`src/rtl/bus_demux_1_4.sv`:
```
// One-initiator, four-target data bus demux with a single outstanding transaction.
// Absent targets and silent targets both resolve to an error response.
module bus_demux_1_4 #(
    parameter int         XLEN      = 32,
    parameter int         SEL_LSB   = 28,
    parameter logic [3:0] TARGET_EN = 4'b1111,
    parameter int         TIMEOUT   = 255
) (
    input  logic              clk,
    input  logic              rst_n,
    input  logic              req_valid,
    output logic              req_ready,
    input  logic [XLEN-1:0]   req_addr,
    input  logic [XLEN-1:0]   req_wdata,
    input  logic              req_we,
    input  logic [3:0]        req_be,
    output logic              rsp_valid,
    output logic [XLEN-1:0]   rsp_rdata,
    output logic              rsp_err,
    output logic [3:0]        t_valid,
    input  logic [3:0]        t_ready,
    output logic [XLEN-1:0]   t_addr,
    output logic [XLEN-1:0]   t_wdata,
    output logic              t_we,
    output logic [3:0]        t_be,
    input  logic [3:0]        t_rsp_valid,
    input  logic [4*XLEN-1:0] t_rdata
);
    localparam int TW = (TIMEOUT < 1) ? 1 : $clog2(TIMEOUT + 1);
    localparam logic [TW-1:0] TLAST = (TIMEOUT < 1) ? '0 : TW'(TIMEOUT - 1);
    localparam logic [TW-1:0] TMAX  = '1;

    typedef enum logic [1:0] {IDLE, WAIT, RESP} state_t;

    state_t               state_q, state_d;
    logic [1:0]           sel, sel_q;
    logic [TW-1:0]        timer_q;
    logic [XLEN-1:0]      rdata_q;
    logic                 err_q;
    logic                 we_q;
    logic                 tmo;
    logic [3:0][XLEN-1:0] trd;

    assign trd     = t_rdata;
    assign sel     = req_addr[SEL_LSB+1:SEL_LSB];
    assign t_addr  = req_addr;
    assign t_wdata = req_wdata;
    assign t_we    = req_we;
    assign t_be    = req_be;
    assign tmo     = (TIMEOUT != 0) && (timer_q == TLAST);

    always_comb begin
        state_d   = state_q;
        t_valid   = '0;
        req_ready = 1'b0;
        case (state_q)
            IDLE: begin
                if (TARGET_EN[sel]) begin
                    t_valid[sel] = req_valid;
                    req_ready    = t_ready[sel];
                    if (req_valid && t_ready[sel]) state_d = WAIT;
                end else begin
                    // absent target: swallow the request and answer with an error
                    req_ready = 1'b1;
                    if (req_valid) state_d = RESP;
                end
            end
            WAIT:    if (t_rsp_valid[sel_q] || tmo) state_d = RESP;
            RESP:    state_d = IDLE;
            default: state_d = IDLE;
        endcase
    end

    always_ff @(posedge clk or negedge rst_n) begin
        if (!rst_n) begin
            state_q <= IDLE;
            sel_q   <= '0;
            timer_q <= '0;
            rdata_q <= '0;
            err_q   <= 1'b0;
            we_q    <= 1'b0;
        end else begin
            state_q <= state_d;
            case (state_q)
                IDLE: begin
                    if (req_valid) begin
                        if (TARGET_EN[sel]) begin
                            if (t_ready[sel]) begin
                                sel_q   <= sel;
                                timer_q <= '0;
                                we_q    <= req_we;
                            end
                        end else begin
                            rdata_q <= '0;
                            err_q   <= 1'b1;
                        end
                    end
                end
                WAIT: begin
                    // a real response beats a timeout landing in the same cycle
                    if (t_rsp_valid[sel_q]) begin
                        rdata_q <= we_q ? '0 : trd[sel_q];
                        err_q   <= 1'b0;
                    end else if (tmo) begin
                        rdata_q <= '0;
                        err_q   <= 1'b1;
                    end else if (timer_q != TMAX) begin
                        timer_q <= timer_q + 1'b1;
                    end
                end
                default: ;
            endcase
        end
    end

    assign rsp_valid = (state_q == RESP);
    assign rsp_rdata = rsp_valid ? rdata_q : '0;
    assign rsp_err   = rsp_valid & err_q;

endmodule

```
`config.mk`:
```
export PLATFORM = ihp-sg13g2
export DESIGN_NAME = bus_demux_1_4
export DESIGN_NICKNAME = d
export VERILOG_FILES = /design/src/rtl/bus_demux_1_4.sv
export SDC_FILE = /design/constraint.sdc
export NUM_CORES = 1
export LEC_CHECK = 0
export BUFFER_PORTS_ARGS = -buffer_cell sg13g2_buf_2
export CAP_MARGIN = 40
export CELL_PAD_IN_SITES_DETAIL_PLACEMENT = 0
export CELL_PAD_IN_SITES_GLOBAL_PLACEMENT = 2
export CORE_ASPECT_RATIO = 0.8
export CORE_MARGIN = 20
export CORE_UTILIZATION = 25
export CTS_CLUSTER_SIZE = 7
export DETAILED_ROUTE_END_ITERATION = 8
export PLACE_DENSITY_LB_ADDON = 0.15
export SYNTH_ARGS = -nofsm -noshare
export SYNTH_HDL_FRONTEND = slang
export SYNTH_SLANG_ARGS = --single-unit
export TNS_END_PERCENT = 100
```
`constraint.sdc`:
```
create_clock -name clk -period 3.1 [get_ports clk]
set_input_delay 0.465 -clock clk [delete_from_list [all_inputs] [get_ports clk]]
set_output_delay 0.465 -clock clk [all_outputs]
set_load 0.02 [all_outputs]
```
==> metrics.yaml, run 1 <==
syn-instance-count: 380
yosys_warnings: 1
area_delta_synth_final_pct: 21.3
report.final.setup_viol: 0
wl_metal2_microns: 8340
leakage_nw: 1060
start_kind: "flop"
gp_congestion: 0.600
start_util: 0.257
hold_violations: 0
die_height_microns: 180
hold_class: "reg -> reg"
max_cap_violations: 0
hpwl_microns: 16000
synth_nets: 588
grt_pass1_wl_microns: 25900
clkTransAtPathRegs_ns: 0.03
taps: 0
fin_cells: 511
ir_worst_vdd_v: 0.00581
cp_max_fo: 8
rsz0062_at_grt: "false"
synth_most_common_cell: "buf_1"
fmax_mhz: 483
route.detailed.drc: 0
die_area_sq_um: 38600
slew_headroom: 0.840
overflow: 0
ios: 316
clockRootBuffer: "buf_8"
die_x_microns: 215
syn_area_sq_um: 6100
fin_crit_sh: 0.668
ys_seq_area_frac: 0.370
num_rows: 36
drive_above_1_share: 0.386
post-cts-setup-buffer-count: 0
drt_iter0_markers: 98
metal4_length_microns: 171
port_buffers: 183
drtPass1Iterations: 4
fill_cells: 1610
synth_cell_type_count: 27
antenna_found_initial: 0
synth_top_cell_by_area: "dfrbpq_1"
path_class: "reg -> reg"
numCtsBuffers: 9
grt_pass1_vias: 3391
routed_via_density: 5.69
cts_buffer_depth: 2
cts_resized: 0
worstPathArrival_ns: 2.12
synth.avg_cell_area_sq_um: 16.0
status: "finished, final reports clean"
core_sq_um: 23700
required_ns: 3.15
dpl_worst_slack_ns: 0.971
ys_seq_elements: 46
placed_cells: 500
total_power_mw: 2.69
h-tree-depth: 3
place_area_sq_um: 7170
drv_slew: 0
final_nets: 719
grt_use_total: 0.0624
finClkSkew_ns: 0.00314
worst_pin_slew_ns: 0.402
fin_setup_tns_ns: 0
grt_max_degree: 9
vias: 2910
wirelength_microns: 18700
worstSetupEndpointType: "flop"
metal3WireLength_microns: 10200
drv_fanout: 0
cts_tree: "built"
synth_commonest_cells: "78 x buf_1, 46 x dfrbpq_1, 44 x inv_1"
hold_buffers: 0
cts_sinks: 46
ant_nets: 0
netlist.area_leader.share: 0.370
antenna_cells: 0
final_area_sq_um: 7400
finalCriticalPeriod_ns: 2.07
power.density_nw_per_um2: 364
avgRoutedWirePerCell_microns: 36.6
insertion_delay_ns: 0.17
layout_setup_ws_ns: 1.03
synthFlopType: "dfrbpq_1"
synth.area.top_cells: "dfrbpq_1 37%, mux4_1 21%, buf_1 9.3%"
[sequential cells by signal (all words and copies together) (netlist names)]
signal	flops
sel_q	2
rdata_q	32
timer_q	8
we_q	1
state_q	2
err_q	1
[routing by layer]
| layer | up-vias | GRT usage | share of wire |
|---|---|---|---|
| Metal1 | 1548 | - | - |
| Metal2 | 1342 | 0.123 | 0.45 |
| Metal3 | 20 | 0.125 | 0.55 |
| Metal4 | 0 | 0.00153 | 0.0091 |
| Metal5 | - | 0 | 0 |
[cell families (layout without fill, tap and decap cells)]
kind of cell,after synthesis,after routing,share of synthesized area
and+or+nand+nor,104,104,0.149
muxes,36,36,0.218
AOI/OAI and AO/OA,60,60,0.0955
DFF,46,46,0.370
buffers and inverters,134,265,0.168
[where the power goes]
group | internal [mW] | switching [mW] | total (mW)
combinational | 0.564 | 0.467 | 1.03
clock | 0.215 | 0.157 | 0.373
sequential | 1.18 | 0.111 | 1.29
total | 1.96 | 0.735 | 2.69
[worst max-delay path: stages, from the launching register on]
cell      delay, ns
dfrbpq_1       0.35
buf_1          0.35
buf_1          0.40
buf_1          0.42
mux4_1         0.32
nand2_1        0.05
o21ai_1        0.05
[final cells by class]
type / count / area, sq um / area share
clock buffers: 9 / 212 / 0.0287
clock inverters: 2 / 10.9 / 0.00147
inverters: 44 / 240 / 0.0324
multi-input cells: 200 / 2820 / 0.382
flip-flops and latches: 46 / 2250 / 0.305
repair buffers: 210 / 1860 / 0.251
[path summary, 6_finish.rpt]
check                               from           to  slack [ns]  cells past startpoint
worst min-delay path               err_q        err_q        0.29                      2
min in group asynchronous          rst_n  rdata_q[23]        0.50                      1
worst max-delay path            sel_q[0]  rdata_q[26]        1.03                      6
max in group asynchronous          rst_n     sel_q[0]        1.80                      4
worst min register to register     err_q        err_q        0.29                      2
worst max register to register  sel_q[0]  rdata_q[26]        1.03                      6
[metrics by stage]
step           hold slack, ns  utilization
3_3_place_gp            0.286        0.302
2_1_floorplan           0.260            -
3_5_place_dp            0.289        0.302
4_1_cts                 0.299        0.312
5_1_grt                 0.312        0.312
6_report                0.293        0.312
[layout by cell type, fill, tap and decap left out, types with 2 or more instances in the layout]
| master | netlist | routed |
|---|---|---|
| a21oi_1 | 7 | 7 |
| and4_1 | 2 | 2 |
| a21o_1 | 2 | 2 |
| buf_8 | 7 | 9 |
| nand2b_1 | 2 | 2 |
| a22oi_1 | 5 | 5 |
| o21ai_1 | 42 | 42 |
| mux4_1 | 34 | 34 |
| buf_2 | 4 | 183 |
| nor3_1 | 4 | 4 |
| nor2b_1 | 3 | 3 |
| nand2_1 | 36 | 36 |
| inv_1 | 44 | 46 |
| dfrbpq_1 | 46 | 46 |
| a221oi_1 | 2 | 2 |
| buf_1 | 78 | 27 |
| nand3_1 | 5 | 5 |
| nor2_1 | 6 | 6 |
| a21oi_2 | 2 | 2 |
| and3_1 | 5 | 5 |
| and2_1 | 37 | 37 |
| mux2_1 | 2 | 2 |
Note: power is estimated with default switching activity, not from simulation.
==> run 2, diff against run 1 <==
- CORE_UTILIZATION: 25 -> 23
- clock period: 3.1 -> 1.91 ns (I/O delays scaled with it)
==> metrics.yaml, run 2 (synthesis gave the netlist of run 1 again) <==
status: "finished, final reports clean"  # unchanged
metal3WireLength_microns: 10600  # was 10,200 microns
ant_nets: 0  # unchanged
insertion_delay_ns: 0.18  # was 0.17 ns
cp_max_fo: 8  # unchanged
dpl_worst_slack_ns: 0.414  # was 0.971 ns
antenna_cells: 0  # unchanged
leakage_nw: 1150  # was 1060 nW
total_power_mw: 4.40  # was 2.69 mW
whs_path_depth: 2  # unchanged
drt_iter0_markers: 71  # was 98
fin_util: 0.293  # was 0.312
cpMostUsedCell: "buf_2"  # was buf_1
vias: 2903  # was 2,910
start_kind: "flop"  # unchanged
clkTransAtPathRegs_ns: 0.03  # about the same
finClkSkew_ns: 0.00264  # was 0.00314 ns
final_nets: 724  # was 719
overflow: 0  # unchanged
grt_max_degree: 9  # unchanged
die_x_microns: 222  # was 215 microns
taps: 0  # unchanged
wirelength_microns: 18800  # was 18,700 microns
cts_resized: 0  # unchanged
required_ns: 1.62  # was 3.15 ns
metal4_length_microns: 151  # was 171 microns
ios: 316  # unchanged
h-tree-depth: 3  # unchanged
drtPass1Iterations: 4  # unchanged
r2r_cells: 6  # unchanged
avgRoutedWirePerCell_microns: 36.5  # was 36.6 microns
finalCriticalPeriod_ns: 1.60
cp.depth: 5  # was 6
route.detailed.drc: 0  # unchanged
rsz0062_at_grt: "false"  # unchanged
grt_pass1_vias: 3449  # was 3,391
die_height_microns: 186  # was 180 microns
num_rows: 37  # was 36
numCtsBuffers: 9  # unchanged
report.final.setup_viol: 0  # unchanged
core_sq_um: 25400  # was 23,700 sq um
post-cts-setup-buffer-count: 0  # unchanged
cts_sinks: 46  # unchanged
die_area_sq_um: 41200  # was 38,600 sq um
antenna_found_initial: 0  # unchanged
slowest_delay_ns: 0.33  # was 0.42 ns
slew_headroom: 0.854  # was 0.840
wl_metal2_microns: 8030  # was 8340 microns
top_register: "rdata_q"  # unchanged
hold_class: "reg -> reg"  # unchanged
gp_congestion: 0.599  # was 0.600
slowest_stage: "nor2b_1"  # was buf_1
drive_above_1_share: 0.388  # was 0.386
hold_violations: 0  # unchanged
crit_chain: "nor2b_1 -> buf_2 -> buf_2 -> and2_1 -> buf_2"  # was buf_1 -> buf_1 -> buf_1 -> mux4_1 -> nand2_1 -> o21ai_1
routed_via_density: 5.63  # was 5.69
crit_buf_inv: 3  # unchanged
ir_worst_vdd_v: 0.00615  # was 0.00581 V
drv_slew: 0  # unchanged
port_buffers: 183  # unchanged
fmax_mhz: 624
fin_crit_sh: 0.839
grt_pass1_wl_microns: 26100  # was 25,900 microns
power.density_nw_per_um2: 591  # was 364 nW/um^2
grt_use_total: 0.0587  # was 0.0624
clockRootBuffer: "buf_8"  # unchanged
worstSetupEndpointType: "output pin"  # was flop
worstPathArrival_ns: 1.32  # was 2.12 ns
top_layer_used: "Metal4"  # unchanged
reg_top3: "rdata_q (32), timer_q (8)"  # unchanged
cts_buffer_depth: 2  # unchanged
largest_reg_flops: 32  # unchanged
drv_fanout: 0  # unchanged
cts_tree: "built"  # unchanged
cp_top_family: "buffers and inverters"  # unchanged
final_common_cell: "buf_2"  # unchanged
hold_buffers: 0  # unchanged
path_class: "reg -> out"  # was reg -> reg
area_delta_synth_final_pct: 22.0  # was 21.3%
layout_setup_ws_ns: 0.308  # was 1.03 ns
start_util: 0.240  # was 0.257
fin_setup_tns_ns: 0  # unchanged
final_cell_mix: "186 x buf_2, 46 x inv_1, 46 x dfrbpq_1, 42 x o21ai_1, 37 x and2_1"  # was 183 x buf_2, 46 x inv_1, 46 x dfrbpq_1, 42 x o21ai_1, 37 x and2_1
worst_pin_slew_ns: 0.366  # was 0.402 ns
max_cap_violations: 0  # unchanged
hpwl_microns: 15900  # was 16,000 microns
run 2: layout make-up:
cell class / count / area (sq um)
flip-flops and latches: 46 / 2250
clock buffers: 9 / 212
inverters: 44 / 240
multi-input cells: 200 / 2820
repair buffers: 215 / 1900
fillers: 1755 / 17900
clock inverters: 2 / 10.9
run 2: per-stage QoR:
| step | cells | instance area [sq um] | hold WS (ns) |
|---|---|---|---|
| finish | 516 | 7440 | 0.295 |
| CTS | 516 | 7440 | 0.299 |
| detailed placement | 505 | 7210 | 0.288 |
| floorplan | 380 | 6100 | 0.260 |
| global route | 516 | 7440 | 0.313 |
| global placement | 505 | 7210 | 0.287 |
run 2: path summary, 6_finish.rpt:
kind / start / slack [ns] / endpoint
setup / recovery: state_q[1] / 0.31 / rsp_rdata[27]
hold / removal: rdata_q[26] / 0.30 / rdata_q[26]
setup reg to reg: sel_q[1] / 0.56 / rdata_q[0]
hold reg to reg: rdata_q[26] / 0.30 / rdata_q[26]
max in group asynchronous: rst_n / 1.06 / rdata_q[9]
min in group asynchronous: rst_n / 0.37 / timer_q[3]
run 2: tightest hold or removal path, stage by stage, from the launching register on:
cell and delay [ns]:
dfrbpq_1 0.17, inv_1 0.03, o21ai_1 0.05
run 2: where the power goes:
| group | total, mW | switching [mW] | internal, mW |
|---|---|---|---|
| clock network | 0.605 | 0.255 | 0.350 |
| logic | 1.72 | 0.795 | 0.925 |
| registers | 2.07 | 0.159 | 1.91 |
run 2: routing by layer:
metal,track usage,vias up
Metal1,-,1557
Metal4,0.000757,0
Metal2,0.110,1330
Metal5,0,-
Metal3,0.122,16
==> run 3, diff against run 2 <==
- clock period: 1.91 -> 1.5 ns (I/O delays scaled with it)
==> metrics.yaml, run 3 (synthesis gave the netlist of run 1 again) <==
worstPathArrival_ns: 1.11  # was 1.32 ns
post-cts-setup-buffer-count: 0  # unchanged
grt_use_total: 0.0566  # was 0.0587
worstSetupEndpointType: "output pin"  # unchanged
hold_violations: 0  # unchanged
reg_top3: "rdata_q (32), timer_q (8)"  # unchanged
slowest_delay_ns: 0.21  # was 0.33 ns
die_x_microns: 222  # unchanged
path_class: "reg -> out"  # unchanged
overflow: 0  # unchanged
timing.reg2reg.setup_slack_ns: 0.19  # was 0.56 ns
ios: 316  # unchanged
clockRootBuffer: "buf_8"  # unchanged
drt_iter0_markers: 92  # was 71
metal3WireLength_microns: 10000  # was 10,600 microns
leakage_nw: 1150  # about the same
finClkSkew_ns: 0.00163  # was 0.00264 ns
required_ns: 1.27  # was 1.62 ns
crit_chain: "nor2b_1 -> buf_2 -> buf_1 -> and2_1 -> buf_2"  # was nor2b_1 -> buf_2 -> buf_2 -> and2_1 -> buf_2
die_area_sq_um: 41200  # unchanged
status: "finished, final reports clean"  # unchanged
start_util: 0.240  # unchanged
hold_class: "in -> reg"  # was reg -> reg
drtPass1Iterations: 4  # unchanged
use_metal2: 0.110  # about the same
slew_headroom: 0.831  # was 0.854
gp_congestion: 0.600  # was 0.599
cts_buffer_depth: 2  # unchanged
min_from: "req_we"  # was rdata_q[26]
area_delta_synth_final_pct: 23.0  # was 22.0%
avgRoutedWirePerCell_microns: 34.8  # was 36.5 microns
wl_metal2_microns: 8050  # was 8030 microns
whs_path_depth: 2  # unchanged
start_kind: "flop"  # unchanged
whs_ns: 0.264  # was 0.295 ns
drive_above_1_share: 0.393  # was 0.388
fin_crit_sh: 0.892
num_rows: 37  # unchanged
grt_use_metal4: 0.000757  # unchanged
hpwl_microns: 15400  # was 15,900 microns
wirelength_microns: 18100  # was 18,800 microns
cts_sinks: 46  # unchanged
fmax_mhz: 747
clkTransAtPathRegs_ns: 0.03  # about the same
ant_nets: 0  # unchanged
cts_tree: "built"  # unchanged
rsz0062_at_grt: "false"  # unchanged
rr_startpoint: "sel_q[0]"  # was sel_q[1]
top_usage_layer: "Metal3"  # unchanged
grtUsagemetal3: 0.115  # was 0.122
ir_worst_vdd_v: 0.00629  # was 0.00615 V
power.density_nw_per_um2: 752  # was 591 nW/um^2
h-tree-depth: 3  # unchanged
grt_pass1_vias: 3464  # was 3,449
insertion_delay_ns: 0.17  # was 0.18 ns
grt_max_degree: 9  # unchanged
routed_via_density: 5.63  # about the same
slowest_stage: "dfrbpq_1"  # was nor2b_1
grt_pass1_wl_microns: 25400  # was 26,100 microns
fill_cells: 1752  # was 1,755
r2r_cells: 5  # was 6
r2r-end: "rdata_q[24]"  # was rdata_q[0]
drv_fanout: 0  # unchanged
cts_resized: 0  # unchanged
top_register: "rdata_q"  # unchanged
drv_slew: 0  # unchanged
report.final.setup_viol: 0  # unchanged
port_buffers: 183  # unchanged
final_common_cell: "buf_2"  # unchanged
final_cell_mix: "189 x buf_2, 46 x inv_1, 46 x dfrbpq_1, 42 x o21ai_1, 37 x and2_1"  # was 186 x buf_2, 46 x inv_1, 46 x dfrbpq_1, 42 x o21ai_1, 37 x and2_1
total_power_mw: 5.64  # was 4.40 mW
fin_setup_tns_ns: 0  # unchanged
startpoint: "state_q[1]"  # unchanged
finalCriticalPeriod_ns: 1.34
route.detailed.drc: 0  # unchanged
antenna_found_initial: 0  # unchanged
numCtsBuffers: 9  # unchanged
taps: 0  # unchanged
cp_max_fo: 8  # unchanged
metal4_length_microns: 47  # was 151 microns
antenna_cells: 0  # unchanged
core_sq_um: 25400  # unchanged
max_cap_violations: 0  # unchanged
hold_end: "we_q"  # was rdata_q[26]
hold_buffers: 0  # unchanged
cpMostUsedCell: "buf_2"  # unchanged
cp_top_family: "buffers and inverters"  # unchanged
vias: 2933  # was 2,903
crit_buf_inv: 3  # unchanged
die_height_microns: 186  # unchanged
worst_pin_slew_ns: 0.424  # was 0.366 ns
final_nets: 729  # was 724
largest_reg_flops: 32  # unchanged
==> run 3: changes by cell type in the layout (fill, tap and decap cells not counted), sizes merged <==
| cell | before | now |
|---|---|---|
| buf | 224 | 229 |
==> run 3: cell type report <==
type                            count  area (sq um)  area share
Timing Repair Buffer              220          1960       0.262
Inverter                           44           240      0.0319
Clock buffer                        9           212      0.0283
Sequential cell                    46          2250       0.300
Multi-Input combinational cell    200          2820       0.376
Clock inverter                      2          10.9     0.00145
==> run 3: layer usage <==
layer / vias to the layer above / part of all wire
Metal4: 0 / 0.0026
Metal5: - / 0
Metal2: 1351 / 0.44
Metal3: 17 / 0.55
Metal1: 1565 / -
==> run 3: stage by stage <==
step	std cells	utilization	setup slack, ns	area, sq um
3_5_place_dp	510	0.287	0.176	7280
2_1_floorplan	380	-	0.477	6100
4_1_cts	521	0.296	0.107	7500
5_1_grt	521	0.296	0.0318	7500
3_3_place_gp	510	0.287	0.205	7280
6_report	521	0.296	0.162	7500
==> run 3: worst max-delay path by stage <==
stage	end	slack, ns	depth (start not counted)
after global placement	rdata_q[23]	0.21	5
final	rsp_rdata[27]	0.16	5
after global routing	rsp_rdata[27]	0.03	5
after CTS	rsp_rdata[25]	0.11	5
after detailed placement	rdata_q[24]	0.18	5
after floorplan	timer_q[7]	0.48	5
==> run 3: worst register-to-register path, stage by stage (launching register included) <==
cell      delay (ns)
dfrbpq_1        0.20
buf_2           0.17
buf_1           0.38
mux4_1          0.34
nand2_1         0.05
o21ai_1         0.04
==> run 3: power by group <==
| part | switching [mW] | internal, mW | total (mW) |
|---|---|---|---|
| logic | 1.02 | 1.21 | 2.23 |
| clock network | 0.322 | 0.445 | 0.768 |
| registers | 0.204 | 2.44 | 2.64 |
